The PDK used here is IHP SG13G2 with a modified .lib file: the timing, capacitance and power values were changed, while the .lef, .gds and wire RC files are unchanged. All results below are for the modified .lib, and differ from what the original PDK gives.

===== src/rtl/block_controller_pkg.sv =====
// Shared definitions for the block controller slice.
// Provides the controller state type and encodings, the default core geometry, and the
// thread-count clamp used when a block is accepted.
package block_controller_pkg;

    typedef logic [1:0] block_state_t;

    localparam block_state_t IDLE = 2'd0;
    localparam block_state_t RUN  = 2'd1;
    localparam block_state_t DONE = 2'd2;

    localparam int unsigned NUM_WARPS_DEFAULT        = 4;
    localparam int unsigned THREADS_PER_WARP_DEFAULT = 8;

    // Clamp the requested thread count to the core capacity. 9 bits because a full core may
    // hold 256 threads, one more than threads_per_block can express.
    function automatic logic [8:0] clamp_threads(input logic [7:0] threads,
                                                 input logic [8:0] capacity);
        logic [8:0] wide;
        wide = {1'b0, threads};
        return (wide > capacity) ? capacity : wide;
    endfunction

endpackage


===== src/rtl/block_controller_if.sv =====
// Dispatcher and warp-scheduler signals of one core's block controller.
//   master: dispatcher/scheduler side, drives start, block_id, threads_per_block, warp_done.
//   slave:  block controller, drives done, cur_block_id, overflow, warp_start,
//           warp_thread_mask, warp_base_thread, busy_cycles.
interface block_controller_if
    import block_controller_pkg::*;
#(
    parameter int unsigned NUM_WARPS        = NUM_WARPS_DEFAULT,
    parameter int unsigned THREADS_PER_WARP = THREADS_PER_WARP_DEFAULT
);

    logic                                  start;
    logic [7:0]                            block_id;
    logic [7:0]                            threads_per_block;
    logic                                  done;
    logic [7:0]                            cur_block_id;
    logic                                  overflow;
    logic [NUM_WARPS-1:0]                  warp_start;
    logic [NUM_WARPS-1:0]                  warp_done;
    logic [NUM_WARPS*THREADS_PER_WARP-1:0] warp_thread_mask;
    logic [NUM_WARPS*8-1:0]                warp_base_thread;
    logic [15:0]                           busy_cycles;

    modport master (
        output start, block_id, threads_per_block, warp_done,
        input  done, cur_block_id, overflow, warp_start, warp_thread_mask,
               warp_base_thread, busy_cycles
    );

    modport slave (
        input  start, block_id, threads_per_block, warp_done,
        output done, cur_block_id, overflow, warp_start, warp_thread_mask,
               warp_base_thread, busy_cycles
    );

endinterface


===== src/rtl/block_controller_warp_mask_gen.sv =====
// Combinational lane-mask generator for one warp slot.
//   eff:       effective (clamped) thread count of the block, 0..256.
//   lane_mask: lane l set iff WARP_INDEX*THREADS_PER_WARP + l < eff.
//   active:    warp holds at least one thread.
module block_controller_warp_mask_gen #(
    parameter int unsigned WARP_INDEX       = 0,
    parameter int unsigned THREADS_PER_WARP = 8
) (
    input  logic [8:0]                  eff,
    output logic [THREADS_PER_WARP-1:0] lane_mask,
    output logic                        active
);

    localparam logic [8:0] BASE = 9'(WARP_INDEX * THREADS_PER_WARP);

    always_comb begin
        lane_mask = '0;
        for (int l = 0; l < THREADS_PER_WARP; l++) begin
            lane_mask[l] = (BASE + 9'(l)) < eff;
        end
    end

    assign active = BASE < eff;

endmodule


===== src/rtl/block_controller.sv =====
// Core-side endpoint of the dispatcher/core block handshake.
// Accepts one block while start is high, launches each active warp with its lane mask,
// tracks warp completion and raises done, holding it until the dispatcher resets the core.
//   clk, reset: clock and synchronous active-high reset.
//   bus:        block_controller_if slave modport (dispatcher and warp-scheduler signals).
module block_controller
    import block_controller_pkg::*;
#(
    parameter int unsigned NUM_WARPS        = NUM_WARPS_DEFAULT,
    parameter int unsigned THREADS_PER_WARP = THREADS_PER_WARP_DEFAULT
) (
    input logic              clk,
    input logic              reset,
    block_controller_if.slave bus
);

    localparam int unsigned LANES    = NUM_WARPS * THREADS_PER_WARP;
    localparam logic [8:0]  CAPACITY = 9'(LANES);

    block_state_t         state;
    logic [NUM_WARPS-1:0] active_mask;
    logic [NUM_WARPS-1:0] finished;
    logic [NUM_WARPS-1:0] active_c;
    logic [NUM_WARPS-1:0] completing;
    logic [NUM_WARPS-1:0] finished_c;
    logic [LANES-1:0]     mask_c;
    logic [8:0]           eff;

    assign eff = clamp_threads(bus.threads_per_block, CAPACITY);

    for (genvar w = 0; w < NUM_WARPS; w++) begin : g_warp
        block_controller_warp_mask_gen #(
            .WARP_INDEX       (w),
            .THREADS_PER_WARP (THREADS_PER_WARP)
        ) u_mask_gen (
            .eff       (eff),
            .lane_mask (mask_c[w*THREADS_PER_WARP +: THREADS_PER_WARP]),
            .active    (active_c[w])
        );
        assign bus.warp_base_thread[w*8 +: 8] = 8'(w * THREADS_PER_WARP);
    end

    // warp_done only counts while that warp is launched; inactive slots never have warp_start.
    assign completing = bus.warp_start & bus.warp_done;
    assign finished_c = finished | completing;

    always_ff @(posedge clk) begin
        if (reset) begin
            state                <= IDLE;
            bus.done             <= 1'b0;
            bus.cur_block_id     <= 8'd0;
            bus.overflow         <= 1'b0;
            bus.warp_start       <= '0;
            bus.warp_thread_mask <= '0;
            bus.busy_cycles      <= 16'd0;
            finished             <= '0;
            active_mask          <= '0;
        end else begin
            case (state)
                IDLE: begin
                    if (bus.start) begin
                        bus.cur_block_id     <= bus.block_id;
                        bus.overflow         <= bus.overflow |
                                                ({1'b0, bus.threads_per_block} > CAPACITY);
                        bus.warp_thread_mask <= mask_c;
                        bus.warp_start       <= active_c;
                        active_mask          <= active_c;
                        finished             <= '0;
                        if (eff == 9'd0) begin
                            state    <= DONE;
                            bus.done <= 1'b1;
                        end else begin
                            state <= RUN;
                        end
                    end
                end
                RUN: begin
                    if (bus.busy_cycles != 16'hFFFF) begin
                        bus.busy_cycles <= bus.busy_cycles + 16'd1;
                    end
                    bus.warp_start <= bus.warp_start & ~completing;
                    finished       <= finished_c;
                    // Include this edge's completions so done rises on the last warp_done edge.
                    if ((finished_c & active_mask) == active_mask) begin
                        state    <= DONE;
                        bus.done <= 1'b1;
                    end
                end
                DONE: begin
                    // Everything holds until reset.
                end
                default: begin
                    state <= IDLE;
                end
            endcase
        end
    end

endmodule

===== src/flat_wrapper.sv =====
// flat-port wrapper written by rule: the top's interface ports become plain ports
module block_controller_flat import block_controller_pkg::*;
#(
    parameter int unsigned NUM_WARPS        = NUM_WARPS_DEFAULT,
    parameter int unsigned THREADS_PER_WARP = THREADS_PER_WARP_DEFAULT
)
  (clk, reset, bus_start, bus_block_id, bus_threads_per_block, bus_warp_done, bus_done, bus_cur_block_id, bus_overflow, bus_warp_start, bus_warp_thread_mask, bus_warp_base_thread, bus_busy_cycles);
  block_controller_if #(.NUM_WARPS(NUM_WARPS), .THREADS_PER_WARP(THREADS_PER_WARP)) bus_i ();
  input logic clk;
  input logic reset;
  input wire logic [$bits(bus_i.start)-1:0] bus_start;
  input wire logic [$bits(bus_i.block_id)-1:0] bus_block_id;
  input wire logic [$bits(bus_i.threads_per_block)-1:0] bus_threads_per_block;
  input wire logic [$bits(bus_i.warp_done)-1:0] bus_warp_done;
  output wire logic [$bits(bus_i.done)-1:0] bus_done;
  output wire logic [$bits(bus_i.cur_block_id)-1:0] bus_cur_block_id;
  output wire logic [$bits(bus_i.overflow)-1:0] bus_overflow;
  output wire logic [$bits(bus_i.warp_start)-1:0] bus_warp_start;
  output wire logic [$bits(bus_i.warp_thread_mask)-1:0] bus_warp_thread_mask;
  output wire logic [$bits(bus_i.warp_base_thread)-1:0] bus_warp_base_thread;
  output wire logic [$bits(bus_i.busy_cycles)-1:0] bus_busy_cycles;
  assign bus_i.start = bus_start;
  assign bus_i.block_id = bus_block_id;
  assign bus_i.threads_per_block = bus_threads_per_block;
  assign bus_i.warp_done = bus_warp_done;
  assign bus_done = bus_i.done;
  assign bus_cur_block_id = bus_i.cur_block_id;
  assign bus_overflow = bus_i.overflow;
  assign bus_warp_start = bus_i.warp_start;
  assign bus_warp_thread_mask = bus_i.warp_thread_mask;
  assign bus_warp_base_thread = bus_i.warp_base_thread;
  assign bus_busy_cycles = bus_i.busy_cycles;
  block_controller #(.NUM_WARPS(NUM_WARPS), .THREADS_PER_WARP(THREADS_PER_WARP)) u_core (.clk(clk), .reset(reset), .bus(bus_i));
endmodule

===== config.mk =====
export PLATFORM = ihp-sg13g2
export DESIGN_NAME = block_controller_flat
export DESIGN_NICKNAME = d
export VERILOG_FILES = /design/src/rtl/block_controller_pkg.sv /design/src/rtl/block_controller_if.sv /design/src/rtl/block_controller_warp_mask_gen.sv /design/src/rtl/block_controller.sv /design/src/flat_wrapper.sv
export SDC_FILE = /design/constraint.sdc
export NUM_CORES = 1
export LEC_CHECK = 0
export BUFFER_PORTS_ARGS = -buffer_cell sg13g2_buf_1
export CAP_MARGIN = 25
export CORE_MARGIN = 30
export CORE_UTILIZATION = 47
export DETAILED_ROUTE_END_ITERATION = 10
export GPL_ROUTABILITY_DRIVEN = 0
export GPL_TIMING_DRIVEN = 0
export LIB_FILES = /design/modified/sg13g2_stdcell_typ_1p20V_25C.lib
export PLACE_DENSITY = 0.78
export SLEW_MARGIN = 20
export SYNTH_ARGS = -nofsm -noshare
export SYNTH_HDL_FRONTEND = slang
export SYNTH_SLANG_ARGS = --single-unit

===== constraint.sdc =====
create_clock -name clk -period 1.6 [get_ports clk]
set_input_delay 0.16 -clock clk [delete_from_list [all_inputs] [get_ports clk]]
set_output_delay 0.16 -clock clk [all_outputs]
set_load 0.03 [all_outputs]

===== ihp-sg13g2_excerpts/config.mk =====
# From ihp-sg13g2/config.mk (excerpt)
# The design's config.mk overrides what is set with ?=.
export DONT_USE_CELLS += \
sg13g2_lgcp_1 \
sg13g2_sighold \
sg13g2_slgcp_1 \
sg13g2_dfrbp_2
export IO_PLACER_V ?= Metal2
export IO_PLACER_H ?= Metal3
export MIN_ROUTING_LAYER    ?= Metal2
export MAX_ROUTING_LAYER    ?= Metal5

===== ihp-sg13g2_excerpts/tech.lef =====
# From ihp-sg13g2/lef/sg13g2_tech.lef (excerpt)
LAYER Metal2
  TYPE ROUTING ;
  DIRECTION VERTICAL ;
  PITCH 0.48 ;
  WIDTH 0.20 ;
END Metal2
LAYER Metal3
  TYPE ROUTING ;
  DIRECTION HORIZONTAL ;
  PITCH 0.42 ;
  WIDTH 0.20 ;
END Metal3
LAYER Metal4
  TYPE ROUTING ;
  DIRECTION VERTICAL ;
  PITCH 0.48 ;
  WIDTH 0.20 ;
END Metal4
LAYER Metal5
  TYPE ROUTING ;
  DIRECTION HORIZONTAL ;
  PITCH 0.42 ;
  WIDTH 0.20 ;
END Metal5
# From ihp-sg13g2/lef/sg13g2_stdcell.lef (excerpt)
SITE CoreSite
  CLASS CORE ;
  SIZE 0.48 BY 3.78 ;
END CoreSite

===== ihp-sg13g2_excerpts/setRC.tcl =====
# From ihp-sg13g2/setRC.tcl (excerpt)
# Resistance in kohm and capacitance in pF, per um of wire. Final timing uses extracted values instead.
set_layer_rc -layer Metal2 -resistance 2.53519E-03 -capacitance 1.69121E-04
set_layer_rc -layer Metal3 -resistance 1.54329E-03 -capacitance 1.82832E-04
set_layer_rc -layer Metal4 -resistance 6.31424E-04 -capacitance 1.66454E-04
set_layer_rc -layer Metal5 -resistance 6.84051E-04 -capacitance 8.57431E-05
set_wire_rc -signal -resistance 2.07259E-03 -capacitance 1.73072E-04
set_wire_rc -clock -resistance 2.48603E-03 -capacitance 1.44812E-04

===== ihp-sg13g2_excerpts/modified/cells.lib =====
/* modified .lib (not the original values) */
/* Excerpt of the modified library that the flow read. Cells: for some kinds of gate, the type with
   the most instances after synthesis of run 1. It also covers part of the worst setup path after
   synthesis of run 1. Some of that path's arcs have their delay table, with only the index points
   near the path's slews and loads. Of an arc's conditions, only those that set its delay on the
   path are kept. The other tables are samples, cut to their first index points. Everything else is
   left out. */
/* /design/modified/sg13g2_stdcell_typ_1p20V_25C.lib (modified) */
library (sg13g2_stdcell_typ_1p20V_25C) {
  delay_model : table_lookup;
  capacitive_load_unit (1,pf);
  leakage_power_unit : "1pW";
  time_unit : "1ns";
  voltage_unit : "1V";
  nom_voltage : 1.2;
  power_lut_template (POWER_7x7ds1) {
    variable_1 : input_transition_time;
    variable_2 : total_output_net_capacitance;
  }
  lu_table_template (TIMING_DELAY_7x7ds1) {
    variable_1 : input_net_transition;
    variable_2 : total_output_net_capacitance;
  }
  power_lut_template (passive_POWER_7x1ds1) {
    variable_1 : input_transition_time;
  }
  cell (sg13g2_a21oi_1) {
    area : 9.072;
    cell_leakage_power : 136.228;
    pin (Y) {
      direction : "output";
      function : "!((A1*A2)+B1)";
      timing () {
        related_pin : "A1";
        timing_sense : negative_unate;
        timing_type : combinational;
        cell_rise (TIMING_DELAY_7x7ds1) {
          index_1 ("0.0186, 0.0966");
          index_2 ("0.001, 0.0234, 0.039");
          values ( \
            "0.0534776, 0.203721, 0.306359", \
            "0.0828185, 0.240725, 0.343846" \
          );
        }
      }
      internal_power () {
        related_pin : "B1";
        rise_power (POWER_7x7ds1) {
          index_1 ("0.0186, 0.0966");
          index_2 ("0.001, 0.0234, 0.039");
          values ( \
            "0.00156539, 0.00187772, 0.00184891", \
            "0.0015239, 0.00170401, 0.00173753" \
          );
        }
      }
    }
    pin (A1) {
      direction : "input";
      capacitance : 0.00289336;
    }
    pin (A2) {
      direction : "input";
      capacitance : 0.00292751;
    }
    pin (B1) {
      direction : "input";
      capacitance : 0.00276316;
    }
  }
  cell (sg13g2_and2_1) {
    area : 9.072;
    cell_leakage_power : 268.34;
    pin (X) {
      direction : "output";
      function : "(A*B)";
      timing () {
        related_pin : "A";
        timing_sense : positive_unate;
        timing_type : combinational;
        cell_rise (TIMING_DELAY_7x7ds1) {
          index_1 ("0.0186, 0.0966");
          index_2 ("0.001, 0.0234");
          values ( \
            "0.0914905, 0.186413", \
            "0.135912, 0.232178" \
          );
        }
      }
    }
    pin (A) {
      direction : "input";
      capacitance : 0.00289852;
    }
    pin (B) {
      direction : "input";
      capacitance : 0.00289118;
    }
  }
  cell (sg13g2_buf_1) {
    area : 7.2576;
    cell_leakage_power : 211.809;
    pin (X) {
      direction : "output";
      function : "A";
    }
    pin (A) {
      direction : "input";
      capacitance : 0.00239919;
    }
  }
  cell (sg13g2_buf_4) {
    area : 14.5152;
    pin (X) {
      direction : "output";
      function : "A";
      timing () {
        related_pin : "A";
        timing_sense : positive_unate;
        timing_type : combinational;
        cell_fall (TIMING_DELAY_7x7ds1) {
          index_1 ("0.0186, 0.0966, 0.174");
          index_2 ("0.001, 0.0936, 0.156");
          values ( \
            "0.104907, 0.212765, 0.272259", \
            "0.16774, 0.277292, 0.33705", \
            "0.209202, 0.322259, 0.381963" \
          );
        }
      }
    }
    pin (A) {
      direction : "input";
      capacitance : 0.00392428;
    }
  }
  cell (sg13g2_dfrbpq_1) {
    area : 48.9888;
    cell_leakage_power : 939.349;
    pin (Q) {
      direction : "output";
      function : "IQ";
      timing () {
        related_pin : "CLK";
        timing_sense : non_unate;
        timing_type : rising_edge;
        cell_rise (TIMING_DELAY_7x7ds1) {
          index_1 ("0.0186, 0.0966");
          index_2 ("0.039, 0.0648");
          values ( \
            "0.384064, 0.488276", \
            "0.439544, 0.543237" \
          );
        }
      }
    }
    pin (CLK) {
      direction : "input";
      capacitance : 0.00340671;
      internal_power () {
        rise_power (passive_POWER_7x1ds1) {
          index_1 ("0.0186, 0.0966");
          values ( \
            "0.0144713, 0.0139653" \
          );
        }
      }
    }
    pin (D) {
      direction : "input";
      capacitance : 0.00174613;
    }
    pin (RESET_B) {
      direction : "input";
      capacitance : 0.00625659;
    }
    ff (IQ,IQN) {
      clear : "RESET_B'";
      clocked_on : "CLK";
      next_state : "D";
    }
  }
  cell (sg13g2_inv_1) {
    area : 5.4432;
    cell_leakage_power : 137.347;
    pin (Y) {
      direction : "output";
      function : "!(A)";
      timing () {
        related_pin : "A";
        timing_sense : negative_unate;
        timing_type : combinational;
        cell_rise (TIMING_DELAY_7x7ds1) {
          index_1 ("0.0186, 0.0966, 0.174");
          index_2 ("0.001, 0.0234, 0.039");
          values ( \
            "0.038456, 0.158757, 0.239616", \
            "0.0744885, 0.238199, 0.32228", \
            "0.0924889, 0.301126, 0.395013" \
          );
        }
      }
    }
    pin (A) {
      direction : "input";
      capacitance : 0.00344094;
    }
  }
  cell (sg13g2_mux2_1) {
    area : 18.144;
    cell_leakage_power : 332.558;
    pin (X) {
      direction : "output";
      function : "(!S*A0)+(S*A1)";
      timing () {
        related_pin : "S";
        timing_sense : negative_unate;
        timing_type : combinational;
        when : "(A0 * !A1)";
        cell_fall (TIMING_DELAY_7x7ds1) {
          index_1 ("0.0966, 0.174");
          index_2 ("0.001, 0.0234");
          values ( \
            "0.21155, 0.292736", \
            "0.237717, 0.318758" \
          );
        }
      }
    }
    pin (A0) {
      direction : "input";
      capacitance : 0.00244688;
    }
    pin (A1) {
      direction : "input";
      capacitance : 0.00253846;
    }
    pin (S) {
      direction : "input";
      capacitance : 0.00444427;
    }
  }
  cell (sg13g2_nand2_1) {
    area : 7.2576;
    cell_leakage_power : 117.806;
    pin (Y) {
      direction : "output";
      function : "!(A*B)";
    }
    pin (A) {
      direction : "input";
      capacitance : 0.00245304;
    }
    pin (B) {
      direction : "input";
      capacitance : 0.0025314;
    }
  }
  cell (sg13g2_nand3b_1) {
    area : 12.7008;
    pin (Y) {
      direction : "output";
      function : "!(!A_N*B*C)";
      timing () {
        related_pin : "C";
        timing_sense : negative_unate;
        timing_type : combinational;
        cell_fall (TIMING_DELAY_7x7ds1) {
          index_1 ("0.0966, 0.174, 0.3294");
          index_2 ("0.001, 0.0234, 0.039");
          values ( \
            "0.109084, 0.290497, 0.410452", \
            "0.13047, 0.323876, 0.445393", \
            "0.160323, 0.38128, 0.509696" \
          );
        }
      }
    }
    pin (A_N) {
      direction : "input";
      capacitance : 0.00188918;
    }
    pin (B) {
      direction : "input";
      capacitance : 0.00252713;
    }
    pin (C) {
      direction : "input";
      capacitance : 0.00254136;
    }
  }
  cell (sg13g2_nor2_1) {
    area : 7.2576;
    cell_leakage_power : 82.9235;
    pin (Y) {
      direction : "output";
      function : "!(A+B)";
    }
    pin (A) {
      direction : "input";
      capacitance : 0.00261498;
    }
    pin (B) {
      direction : "input";
      capacitance : 0.00251039;
    }
  }
  cell (sg13g2_nor4_2) {
    area : 21.7728;
    pin (Y) {
      direction : "output";
      function : "!(A+B+C+D)";
      timing () {
        related_pin : "C";
        timing_sense : negative_unate;
        timing_type : combinational;
        cell_rise (TIMING_DELAY_7x7ds1) {
          index_1 ("0.0186, 0.0966, 0.174");
          index_2 ("0.001, 0.0468");
          values ( \
            "0.113447, 0.454467", \
            "0.142805, 0.48686", \
            "0.162539, 0.516977" \
          );
        }
      }
    }
    pin (A) {
      direction : "input";
      capacitance : 0.00495264;
    }
    pin (B) {
      direction : "input";
      capacitance : 0.00491676;
    }
    pin (C) {
      direction : "input";
      capacitance : 0.00487797;
    }
    pin (D) {
      direction : "input";
      capacitance : 0.00475921;
    }
  }
  cell (sg13g2_o21ai_1) {
    area : 9.072;
    cell_leakage_power : 130.439;
    pin (Y) {
      direction : "output";
      function : "!((A1+A2)*B1)";
      timing () {
        related_pin : "A1";
        timing_sense : negative_unate;
        timing_type : combinational;
        cell_rise (TIMING_DELAY_7x7ds1) {
          index_1 ("0.0186, 0.0966");
          index_2 ("0.001, 0.0234, 0.039");
          values ( \
            "0.0735256, 0.24599, 0.364082", \
            "0.104883, 0.281635, 0.400039" \
          );
        }
      }
      internal_power () {
        related_pin : "B1";
        rise_power (POWER_7x7ds1) {
          index_1 ("0.0186, 0.0966");
          index_2 ("0.001, 0.0234, 0.039");
          values ( \
            "0.00153626, 0.00200214, 0.00199522", \
            "0.00139714, 0.00178803, 0.00182338" \
          );
        }
      }
    }
    pin (A1) {
      direction : "input";
      capacitance : 0.00380985;
    }
    pin (A2) {
      direction : "input";
      capacitance : 0.00377488;
    }
    pin (B1) {
      direction : "input";
      capacitance : 0.00362688;
    }
  }
  cell (sg13g2_or3_1) {
    area : 12.7008;
    cell_leakage_power : 143.869;
    pin (X) {
      direction : "output";
      function : "(A+B+C)";
    }
    pin (A) {
      direction : "input";
      capacitance : 0.00290554;
    }
    pin (B) {
      direction : "input";
      capacitance : 0.00283095;
    }
    pin (C) {
      direction : "input";
      capacitance : 0.00269145;
    }
  }
  cell (sg13g2_or4_1) {
    area : 14.5152;
    pin (X) {
      direction : "output";
      function : "(A+B+C+D)";
      timing () {
        related_pin : "B";
        timing_sense : positive_unate;
        timing_type : combinational;
        cell_fall (TIMING_DELAY_7x7ds1) {
          index_1 ("0.0186, 0.0966");
          index_2 ("0.001, 0.0234");
          values ( \
            "0.252042, 0.372879", \
            "0.288913, 0.409968" \
          );
        }
      }
    }
    pin (A) {
      direction : "input";
      capacitance : 0.00289839;
    }
    pin (B) {
      direction : "input";
      capacitance : 0.00279681;
    }
    pin (C) {
      direction : "input";
      capacitance : 0.00276012;
    }
    pin (D) {
      direction : "input";
      capacitance : 0.00266816;
    }
  }
  cell (sg13g2_tiehi) {
    area : 7.2576;
    cell_leakage_power : 110.906;
    pin (L_HI) {
      direction : "output";
      function : "1";
    }
  }
}

# results with the modified .lib
# Cells and area after synthesis of run 1, for the excerpt's cell types
synth_cell_usage:
  columns: ["cell", "count", "area_um2"]
  rows:
  - ["dfrbpq_1", 68, 3331.2]
  - ["a21oi_1", 56, 508.0]
  - ["buf_1", 52, 377.4]
  - ["o21ai_1", 43, 390.1]
  - ["nand2_1", 39, 283.0]
  - ["nor2_1", 22, 159.7]
  - ["inv_1", 11, 59.9]
  - ["and2_1", 8, 72.6]
  - ["or3_1", 6, 76.2]
  - ["mux2_1", 4, 72.6]
  - ["or4_1", 4, 58.1]
  - ["buf_4", 2, 29.0]
  - ["nand3b_1", 2, 25.4]
  - ["nor4_2", 1, 21.8]
  - ["tiehi", 1, 7.3]
  - ["other types (13)", 72, 720.2]
  - ["total", 391, 6192.5]

# Worst setup path after synthesis of run 1, arc by arc
# No wires, ideal clock.
synth_path_start:
  kind: "register to register"
  launch_clock_arrival_ns: 0.0000
synth_arcs:
  columns: ["cell", "arc", "edge_in_out", "input_transition_ns", "load_cap_pF", "arc_delay_ns"]
  rows:
  - ["dfrbpq_1", "CLK->Q", "rise->rise", 0.0000, 0.0395, 0.3727]
  - ["nand3b_1", "C->Y", "rise->fall", 0.2428, 0.0038, 0.1690]
  - ["buf_4", "A->X", "fall->fall", 0.0985, 0.0210, 0.1925]
  - ["or4_1", "B->X", "fall->fall", 0.0562, 0.0038, 0.2847]
  - ["buf_4", "A->X", "fall->fall", 0.0658, 0.0242, 0.1701]
  - ["nor4_2", "C->Y", "fall->rise", 0.0582, 0.0045, 0.1544]
  - ["mux2_1", "S->X", "rise->fall", 0.1356, 0.0018, 0.2275]
synth_path_end:
  arrival_time_ns: 1.5709
  required_ns: 1.4186
  setup_slack_ns: -0.1522

# results with the modified .lib
==> results of run 1 <==
## worst max-delay path, delay by kind of cell, from the launching register on
kind	cells	cell delay, ps
DFF	1	340
buffers and inverters	2	450
and+or+nand+nor	3	570
AOI/OAI and AO/OA	1	80
## layout by cell type, fill, tap and decap left out, types with 4 or more instances in the layout
cell type,instances
buf_8,24
nor3_1,10
nor3_2,8
dfrbpq_1,56
inv_1,22
dlygate4sd3_1,16
a21o_1,4
nand2_1,39
mux2_1,4
nor2_1,20
buf_2,14
a21oi_1,55
tiehi,72
o21ai_1,43
nor2b_1,10
buf_1,152
dfrbpq_2,12
nand4_1,9
tielo,28
or4_1,4
and2_1,8
nand3_1,14
or3_1,6
## through the flow
| step | total power (W) | instance area (um2) | hold slack [ps] | setup slack, ps |
|---|---|---|---|---|
| after global routing | 0.005150 | 8751 | 23.37 | -172.6 |
| after floorplan | 0.003641 | 6929 | 303.1 | -43.52 |
| after CTS | 0.004978 | 8604 | 14.97 | -34.69 |
| after global placement | 0.003786 | 7517 | 389.2 | -103.8 |
| after detailed placement | 0.003817 | 7655 | 393.3 | -359.4 |
| final | 0.004976 | 8751 | 51.02 | -19.28 |
## logic make-up (layout without fill, tap and decap cells)
| family | count (synthesis) | after routing | share of synthesized area |
|---|---|---|---|
| simple gates | 145 | 145 | 0.2130 |
| compound gates | 105 | 105 | 0.1567 |
| flops | 68 | 68 | 0.5379 |
| buf+inv | 67 | 232 | 0.07823 |
| mux | 4 | 4 | 0.01172 |
| other cells | 2 | 100 | 0.002344 |
## final timing paths
path | startpoint | endpoint | slack, ps | cells past startpoint
setup / recovery | u_core.bus.busy_cycles[7] | u_core.bus.busy_cycles[0] | -20 | 6
hold / removal | reset | u_core.bus.busy_cycles[14] | 50 | 3
setup reg to reg | u_core.bus.busy_cycles[7] | u_core.bus.busy_cycles[0] | -20 | 6
hold reg to reg | u_core.bus.busy_cycles[4] | u_core.bus.busy_cycles[4] | 420 | 1
## flip-flops by register name, indices dropped and copies added (netlist names)
| register | flops |
|---|---|
| u_core.bus.warp_start | 4 |
| u_core.state | 2 |
| u_core.bus.busy_cycles | 16 |
| u_core.bus.warp_thread_mask | 32 |
| u_core.bus.done | 1 |
| u_core.bus.overflow | 1 |
| u_core.finished | 4 |
| u_core.bus.cur_block_id | 8 |
## layout make-up
type	instances	area, um2	share of cell area
Sequential cell	68	3353	0.3832
Multi-Input combinational cell	254	2444	0.2793
Timing Repair Buffer	136	1261	0.1441
Tie cell	100	725.8	0.08294
Buffer	53	426.4	0.04872
Clock buffer	20	413.7	0.04727
Clock inverter	12	65.32	0.007464
Inverter	11	61.69	0.007050
## per-layer routing
layer,GRT usage,part of all wire,up-vias,routed length [um]
Metal1,-,-,1791,-
Metal2,0.1894,0.54,1542,9035
Metal3,0.1101,0.41,143,6989
Metal4,0.001881,0.050,2,837
Metal5,0,0.00036,-,6
## repair_timing
action,4_1_cts,5_1_grt
endpoints found under the setup margin,53,61
hold endpoints to repair,21,0
hold buffers,16,0
setup buffers,13,7
pin swaps,6,14
resized for setup,28,20
## power groups by stage
stage	clock (W)	combinational [W]	sequential [W]
2_1_floorplan	0	0.000233	0.00341
3_3_place_gp	0	0.000489	0.00330
3_5_place_dp	0	0.000514	0.00330
4_1_cts	0.00117	0.000573	0.00324
5_1_grt	0.00125	0.000651	0.00324
6_report	0.00114	0.000593	0.00324
==> impl_metrics.csv, run 1 <==
group,metric,value,unit
floorplan,start_util,0.4780,
timing,drv_slew,0,
detailed_routing,antenna_left,0,
place,dp.cells,589,
place,numPortBuffers,81,
global_route,grt_pass1_wl,25.03,mm
global_route,grt_use_total,0.07311,
synth,syn_area,0.006193,mm2
pwr,power_frac_clock,0.229,
layout,n_antenna_cell,0,
timing,finalClockSkew,9.704,ps
global_route,antenna_found_initial,0,
clocking,htree_levels,4,
worst_setup_path,arrival,2060,ps
worst_setup_path,crit_chain,"nand4_1 -> buf_1 -> nor4_2 -> buf_1 -> a21oi_1 -> nor2_1",
layout,drive_gt1_frac,0.1070,
worst_setup_path,critPathLaunchType,"register",
synth,synthMostInstantiatedCell,"dfrbpq_1",
timing,rsz0062_at_grt,"true",
floorplan,io_pins,117,
clocking,cts_buffer_depth,2,
worst_setup_path,cpMaxStageDelayCell,"dfrbpq_2",
synth,yosysUniqueCellTypes,28,
floorplan,fp-row-count,30,
worst_hold_path,hp-class,"in -> reg",
detailed_routing,drc,0,
floorplan,n_tap_cell,0,
pwr,power_frac_seq,0.651,
floorplan,fp.dieH,174.8,um
worst_setup_path,worstSetupPathType,"reg -> reg",
worst_setup_path,worst_ep_required_time,2040,ps
synth,yosysWarnings,1,
timing,fmax,0.6176,GHz
synth,netlist_instances,391,
clocking,root_buffer,"buf_4",
timing,fin_setup_tns,-19.28,ps
worst_setup_path,crit_top_cell,"buf_1",
pwr,p_leak,581.3,nW
clocking,cts_sinks,68,
timing,fin_crit,1619,ps
clocking,cts_buffers,17,
synth,synth_flop_cell,"dfrbpq_1",
layout,fill_cells,621,
worst_setup_path,crit_fanout,6,
synth,ys_seq_area_frac,0.5379,
pwr,switchingPower,0.001030,W
global_route,grt_pass1_vias,3428,
global_route,grt_max_degree,17,
clocking,cts_tree,"built",
detailed_routing,dr.pass1.iters,5,
place,hpwl,13.09,mm
detailed_routing,routed_wl,16.87,mm
timing,tightestPinTransition,390.3,ps
pwr,peakVddDrop,5.152,mV
timing,layout_setup_ws,-19.28,ps
outcome,violations,"fanout limit, setup timing",
outcome,run_status,"finished with violations",
synth,yosys.area.top_type,"dfrbpq_1",
timing,drv_fanout,1,
timing,maxSlewHeadroom,0.8443,
synth,synthTopCellsByArea,"dfrbpq_1, a21oi_1, o21ai_1, buf_1, nand2_1",
synth,synth_seq_cells,68,
floorplan,die-area,0.03055,mm2
floorplan,core,0.01295,mm2
synth,syn_area_per_cell,15.84,um2
pwr,intPower,0.003945,W
detailed_routing,vias,3478,
timing,finalSetupViolCount,1,
detailed_routing,via_per_inst,5.318,
layout,nets,664,
global_route,gr-total-overflow,0,
synth,synth_top_area_share,0.5379,
clocking,clock_latency,620,ps
clocking,clkTransAtPathRegs,70,ps
worst_setup_path,max_stage_delay,340,ps
worst_setup_path,worstSetupEndpointType,"register",
layout,synthToLayoutAreaGrowth,41.31,%
layout,postLayoutCoreUtil,0.6755,
detailed_routing,drt_iter0_drc,174,
flow_run,cap_violations,0,
timing,finalHoldViolCount,0,
layout,final-instance-count-excl-fill,654,
pwr,power_density,568.6,mW/mm2
timing,fin_crit_sh,1.012,
floorplan,die_x,174.8,um
synth,synth_common_cells,"dfrbpq_1, a21oi_1, buf_1",
pwr,power_frac_comb,0.119,
detailed_routing,wl_per_cell,25.79,um
pwr,swShare,0.2070,
(Power assumes the default switching activity.)
==> inputs of run 2 (changes only) <==
Settings changed: PLACE_DENSITY 0.78 to 0.8.
# results with the modified .lib
==> run 2 against run 1 <==
The flow still finishes with violations (fanout limit, setup timing). Worst setup slack worse by 79 ps. Largest cell class unchanged. Maximum frequency is 4.6% lower. Critical endpoint is now u_core.bus.busy_cycles[9]. Via count increased by 3.5%. Clock power about the same. Sequential power is essentially flat. Hold slack lost 3.1 ps. Global-route usage up 0.21 points. Register-to-register slack lost 80 ps.
==> impl_metrics.csv, run 2 (synthesized netlist as in run 1, its figures left out) <==
group,metric,value,unit
layout,fill_cells,606,
outcome,run_status,"finished with violations",
timing,drv_fanout,1,
detailed_routing,via_per_inst,5.383,
pwr,power_density,552.3,mW/mm2
pwr,intPower,0.003979,W
timing,maxSlewHeadroom,0.8596,
floorplan,core,0.01295,mm2
global_route,grt_pass1_wl,25.50,mm
layout,regMostFlops,"u_core.bus.warp_thread_mask",
worst_setup_path,worstSetupEndpointType,"register",
worst_setup_path,worst_ep_required_time,2050,ps
detailed_routing,vias,3601,
detailed_routing,wl_per_cell,26.42,um
timing,fin_crit_sh,1.061,
global_route,grt_pass1_vias,3501,
pwr,power.total,0.005027,W
outcome,violations,"fanout limit, setup timing",
floorplan,n_tap_cell,0,
layout,seqCellArea,0.003353,mm2
pwr,switchingPower,0.001048,W
timing,rsz0062_at_grt,"true",
place,numPortBuffers,81,
worst_setup_path,arrival,2140,ps
place,hpwl,13.33,mm
layout,mostFrequentLayoutCells,"buf_1, tiehi, dfrbpq_1, a21oi_1, o21ai_1",
clocking,clock_latency,630,ps
pwr,power_frac_seq,0.646,
clocking,cts_tree,"built",
clocking,cts_sinks,68,
worst_hold_path,hp-class,"in -> reg",
pwr,power_frac_comb,0.127,
clocking,clkTransAtPathRegs,70,ps
worst_setup_path,worstSetupPathType,"reg -> reg",
worst_setup_path,cpMaxStageDelayCell,"dfrbpq_2",
global_route,antenna_found_initial,0,
clocking,htree_levels,4,
layout,drive_gt1_frac,0.1315,
place,dp_slack,-383.4,ps
global_route,gr-total-overflow,0,
detailed_routing,drc,0,
layout,n_antenna_cell,0,
floorplan,start_util,0.4780,
timing,drv_slew,0,
layout,largest_reg_flops,32,
layout,nets,679,
layout,top_regs,"u_core.bus.warp_thread_mask x32, u_core.bus.busy_cycles x16, u_core.bus.cur_block_id x8",
place,place_area,0.007655,mm2
detailed_routing,dr.pass1.iters,5,
floorplan,die-area,0.03055,mm2
floorplan,fp-row-count,30,
pwr,peakVddDrop,4.605,mV
layout,fin_area,0.009103,mm2
pwr,swShare,0.2084,
timing,layout_setup_ws,-97.80,ps
global_route,grt_max_degree,17,
layout,multi_input_area,0.002493,mm2
timing,fmax,0.5890,GHz
detailed_routing,drt_iter0_drc,244,
timing,finalClockSkew,7.269,ps
pwr,p_leak,552.8,nW
timing,fin_setup_tns,-1318,ps
pwr,power_frac_clock,0.227,
detailed_routing,antenna_left,0,
floorplan,io_pins,117,
clocking,cts_buffers,17,
worst_setup_path,critPathLaunchType,"register",
timing,finalSetupViolCount,22,
detailed_routing,routed_wl,17.67,mm
clocking,root_buffer,"buf_4",
flow_run,cap_violations,0,
layout,final_common_cell,"buf_1",
worst_setup_path,crit_chain,"nand3b_1 -> buf_4 -> or4_1 -> buf_8 -> buf_1 -> o21ai_1 -> a21oi_1",
worst_setup_path,max_stage_delay,310,ps
worst_setup_path,crit_fanout,7,
timing,hold_slack,47.91,ps
floorplan,fp.dieH,174.8,um
layout,synthToLayoutAreaGrowth,47.00,%
timing,fin_crit,1698,ps
timing,tightestPinTransition,352.2,ps
floorplan,die_x,174.8,um
timing,finalHoldViolCount,0,
clocking,cts_buffer_depth,2,
global_route,grt_use_total,0.07524,
## run 2: cell count changes in the layout (fill, tap and decap cells not counted), moves of 2 or more
cell / delta
buf_1: +9
a21oi_1: -9
nand2_2: +4
buf_2: -3
buf_8: +8
buf_16: +2
a21oi_2: +9
nand2_1: -4
## run 2: critical path, delay by kind of cell, from the launching register on
family | cells | cell delay (ps)
simple gates | 2 | 430
compound gates | 2 | 240
buf+inv | 3 | 550
flops | 1 | 310
## run 2: what timing repair did
action / 4_1_cts / 5_1_grt
endpoints found under the hold margin: 20 / 0
gates resized for setup: 34 / 44
setup buffers: 18 / 17
hold buffers: 16 / 0
endpoints found under the setup margin: 53 / 67
pin swaps: 3 / 17
## run 2: routing by layer
| layer | vias up | GRT usage | share of wire | wire length, um |
|---|---|---|---|---|
| Metal2 | 1640 | 0.2021 | 0.56 | 9879 |
| Metal5 | - | 0 | 0 | 0 |
| Metal4 | 0 | 0.0002894 | 0.046 | 808 |
| Metal1 | 1822 | - | - | - |
| Metal3 | 139 | 0.1090 | 0.40 | 6986 |
## run 2: stage by stage
step                utilization  cells
detailed placement       0.5909    589
global route             0.7027    669
global placement         0.5803    570
finish                   0.7027    669
CTS                      0.6721    654
floorplan                     -    489
## run 2: power by group through the flow
stage | Combinational [W] | Clock [W] | Sequential [W]
2_1_floorplan | 0.000233 | 0 | 0.00341
3_3_place_gp | 0.000488 | 0 | 0.00330
3_5_place_dp | 0.000513 | 0 | 0.00330
4_1_cts | 0.000578 | 0.00116 | 0.00324
5_1_grt | 0.000695 | 0.00124 | 0.00325
6_report | 0.000640 | 0.00114 | 0.00325
## run 2: area by class of cell
type                    instances  share of cell area
clock buffers                  20             0.04545
plain buffers                  55             0.05760
tie cells                     100             0.07973
repair buffers                149              0.1611
clock inverters                12            0.007176
multi-input cells             254              0.2739
inverters                      11            0.006777
flip-flops and latches         68              0.3683
## run 2: path summary, 6_finish.rpt
check,cells past startpoint,startpoint,slack (ps),endpoint
hold reg to reg,2,u_core.bus.cur_block_id[1],440,u_core.bus.cur_block_id[1]
hold / removal,3,bus_threads_per_block[1],50,u_core.bus.warp_thread_mask[25]
setup / recovery,7,u_core.state[1],-100,u_core.bus.busy_cycles[9]
setup reg to reg,7,u_core.state[1],-100,u_core.bus.busy_cycles[9]
==> inputs of run 3 (changes only) <==
Settings changed: CORE_UTILIZATION 47 to 49, PLACE_DENSITY 0.8 to 0.81, SYNTH_HIERARCHICAL set to 1.
# results with the modified .lib
==> run 3 against run 2 <==
The run still ends with fanout limit, setup timing unresolved. Register-to-register slack improved by 60 ps. Final cell count increased by 17%. Combinational power grew 8.3%. Maximum frequency increased by 3.5%. Wire length increased by 3.2%. Core utilization up 2.0 points. Critical path type unchanged. Clock skew increased by 6.5 ps. Highest routed layer is now Metal5. Sequential share of layout area down 1.9 points.
==> impl_metrics.csv, run 3 <==
group,metric,value,unit
flow_run,cap_violations,0,
global_route,gr-usage-metal2,0.1920,
pwr,p_leak,567.3,nW
worst_setup_path,crit_fanout,8,
outcome,run_status,"finished with violations",
floorplan,fp-row-count,31,
floorplan,start_util,0.5071,
place,hpwl,14.15,mm
detailed_routing,dr.pass1.iters,4,
floorplan,die_x,180.6,um
global_route,grt.busiest_layer,"Metal2",
synth,synthTopCellsByArea,"dfrbpq_1, nand2_1, a21oi_1, buf_1, o21ai_1",
timing,drv_fanout,1,
worst_setup_path,critPathLaunchType,"register",
worst_setup_path,worstSetupEndpointType,"register",
clocking,clock_latency,630,ps
place,place_area,0.008811,mm2
layout,synthToLayoutAreaGrowth,42.52,%
detailed_routing,via_per_inst,5.186,
global_route,grt_pass1_vias,4012,
layout,top_regs,"u_core/bus.warp_thread_mask x32, u_core/bus.busy_cycles x16, u_core/bus.cur_block_id x8",
detailed_routing,vias,4066,
synth,syn_area,0.007131,mm2
pwr,peakVddDrop,8.746,mV
worst_setup_path,worstSetupPathType,"reg -> reg",
timing,finalSetupViolCount,10,
synth,synth_xor_xnor_area_share,0.002036,
synth,netlist_instances,482,
timing,fin_crit,1640,ps
worst_setup_path,arrival,2090,ps
layout,fin_area,0.01016,mm2
detailed_routing,routed_wl,18.24,mm
outcome,violations,"fanout limit, setup timing",
synth,synthMuxAreaShare,0.007634,
worst_hold_path,hp-class,"in -> reg",
synth,yosys.area.top_type,"dfrbpq_1",
global_route,metal4_usage,0.002396,
timing,finalHoldViolCount,0,
timing,drv_slew,0,
synth,yosys.area_share.simple,0.2697,
global_route,antenna_found_initial,0,
place,dp_slack,-891.6,ps
place,numPortBuffers,84,
synth,yosysUniqueCellTypes,34,
synth,synth_top_area_share,0.4947,
floorplan,fp.dieH,180.6,um
synth,synth_common_cells,"nand2_1, dfrbpq_1, a21oi_1",
timing,tightestPinTransition,508.5,ps
synth,syn_area_per_cell,14.79,um2
synth,ys_seq_area_frac,0.4947,
synth,synth_compound_area_frac,0.1430,
clocking,htree_levels,4,
timing,rsz0062_at_grt,"true",
floorplan,n_tap_cell,0,
layout,final_common_cell,"buf_1",
timing,finalClockSkew,13.76,ps
global_route,gr-total-overflow,0,
synth,synthMostInstantiatedCell,"nand2_1",
place,dp.cells,710,
detailed_routing,wl_per_cell,23.26,um
timing,fmax,0.6099,GHz
layout,postLayoutCoreUtil,0.7227,
floorplan,die-area,0.03263,mm2
global_route,grt_max_degree,17,
detailed_routing,wl_metal2,9.740,mm
floorplan,io_pins,117,
timing,layout_setup_ws,-39.71,ps
global_route,grt_pass1_wl,27.62,mm
layout,largest_reg_flops,32,
global_route,grt_use_total,0.07389,
layout,nets,794,
global_route,grt.metal3_usage,0.1104,
synth,synth_seq_cells,72,
layout,final-instance-count-excl-fill,784,
clocking,root_buffer,"buf_4",
floorplan,core,0.01406,mm2
layout,n_antenna_cell,0,
detailed_routing,drc,0,
synth,yosysWarnings,8,
clocking,cts_tree,"built",
clocking,cts_sinks,72,
pwr,power_density,521.7,mW/mm2
clocking,clkTransAtPathRegs,70,ps
clocking,cts_buffers,17,
layout,regMostFlops,"u_core/bus.warp_thread_mask",
worst_setup_path,worst_ep_required_time,2050,ps
synth,synth_comb_area_leader,"simple AND/OR/NAND/NOR gates",
detailed_routing,drt_iter0_drc,230,
layout,drive_gt1_frac,0.1186,
clocking,cts_buffer_depth,2,
timing,maxSlewHeadroom,0.7972,
layout,mostFrequentLayoutCells,"buf_1, nand2_1, tiehi, a21oi_1, dfrbpq_1",
detailed_routing,route.metal3.wl,7.586,mm
detailed_routing,antenna_left,0,
timing,fin_crit_sh,1.025,
synth,synth_flop_cell,"dfrbpq_1",
detailed_routing,wl_metal4,882,um
run 3: cell types whose count changed in the layout (fill, tap and decap cells not counted), sizes merged, moves of 5 or more:
cell / previous run / this run
nor2: 22 / 12
and3: 0 / 6
and2: 8 / 16
o21ai: 43 / 32
nand3: 14 / 19
tielo: 28 / 40
nand2: 39 / 118
buf: 208 / 222
nand2b: 5 / 0
a21oi: 56 / 67
run 3: repair_timing:
item / 4_1_cts / 5_1_grt
gates resized for setup: 57 / 24
setup endpoints to repair: 68 / 64
pin swaps: 12 / 13
hold buffers: 15 / 0
hold endpoints to repair: 15 / 0
setup buffers: 15 / 17
run 3: per-stage QoR:
| stage | setup TNS [ps] | hold slack (ps) | power (W) |
|---|---|---|---|
| 5_1_grt | -939.6 | 83.22 | 0.005472 |
| 3_3_place_gp | -6736 | 403.5 | 0.004033 |
| 2_1_floorplan | 0 | 303.1 | 0.003890 |
| 6_report | -150.7 | 68.65 | 0.005302 |
| 3_5_place_dp | -34760 | 410.2 | 0.004072 |
| 4_1_cts | -648.9 | 44.31 | 0.005313 |
run 3: routing by layer:
metal   up-vias  part of all wire
Metal4        2             0.048
Metal1     2141                 -
Metal2     1773              0.53
Metal3      150              0.42
Metal5        -            0.0014
run 3: worst paths after layout:
check	from	end	slack (ps)	cells past startpoint
worst max-delay path	u_core/state[0]	u_core/bus.cur_block_id[6]	-40	9
worst min-delay path	bus_threads_per_block[2]	u_core/bus.overflow	70	5
worst max register to register	u_core/state[0]	u_core/bus.cur_block_id[6]	-40	9
worst min register to register	u_core/bus.warp_thread_mask[20]	u_core/bus.warp_thread_mask[20]	430	2
run 3: cells by family after synthesis:
kind of cell              count (synthesis)
AOI/OAI and AO/OA                       109
xor gates and xnor gates                  1
buffers and inverters                    74
DFF                                      72
muxes                                     3
other                                     2
and+or+nand+nor                         221
run 3: final cells by class:
class,count,area (um2)
Buffer,55,547.9
Clock buffer,24,442.7
Clock inverter,8,43.55
Fill cell,646,3899
Inverter,17,103.4
Multi-Input combinational cell,334,3079
Sequential cell,72,3549
Tie cell,116,841.9
Timing Repair Buffer,158,1555
run 3: power by group:
group | internal (W) | total, W | switching [W]
logic | 0.000226 | 0.000693 | 0.000468
registers | 0.00339 | 0.00343 | 0.0000473
clock network | 0.000602 | 0.00118 | 0.000573
run 3: critical path, stage by stage, from the launching register on:
cell      delay, ps
dfrbpq_2        300
buf_2           160
inv_4            80
nand2_2         130
buf_8           190
buf_8           150
buf_8           150
buf_8           140
nand2_1          70
a21oi_1         100
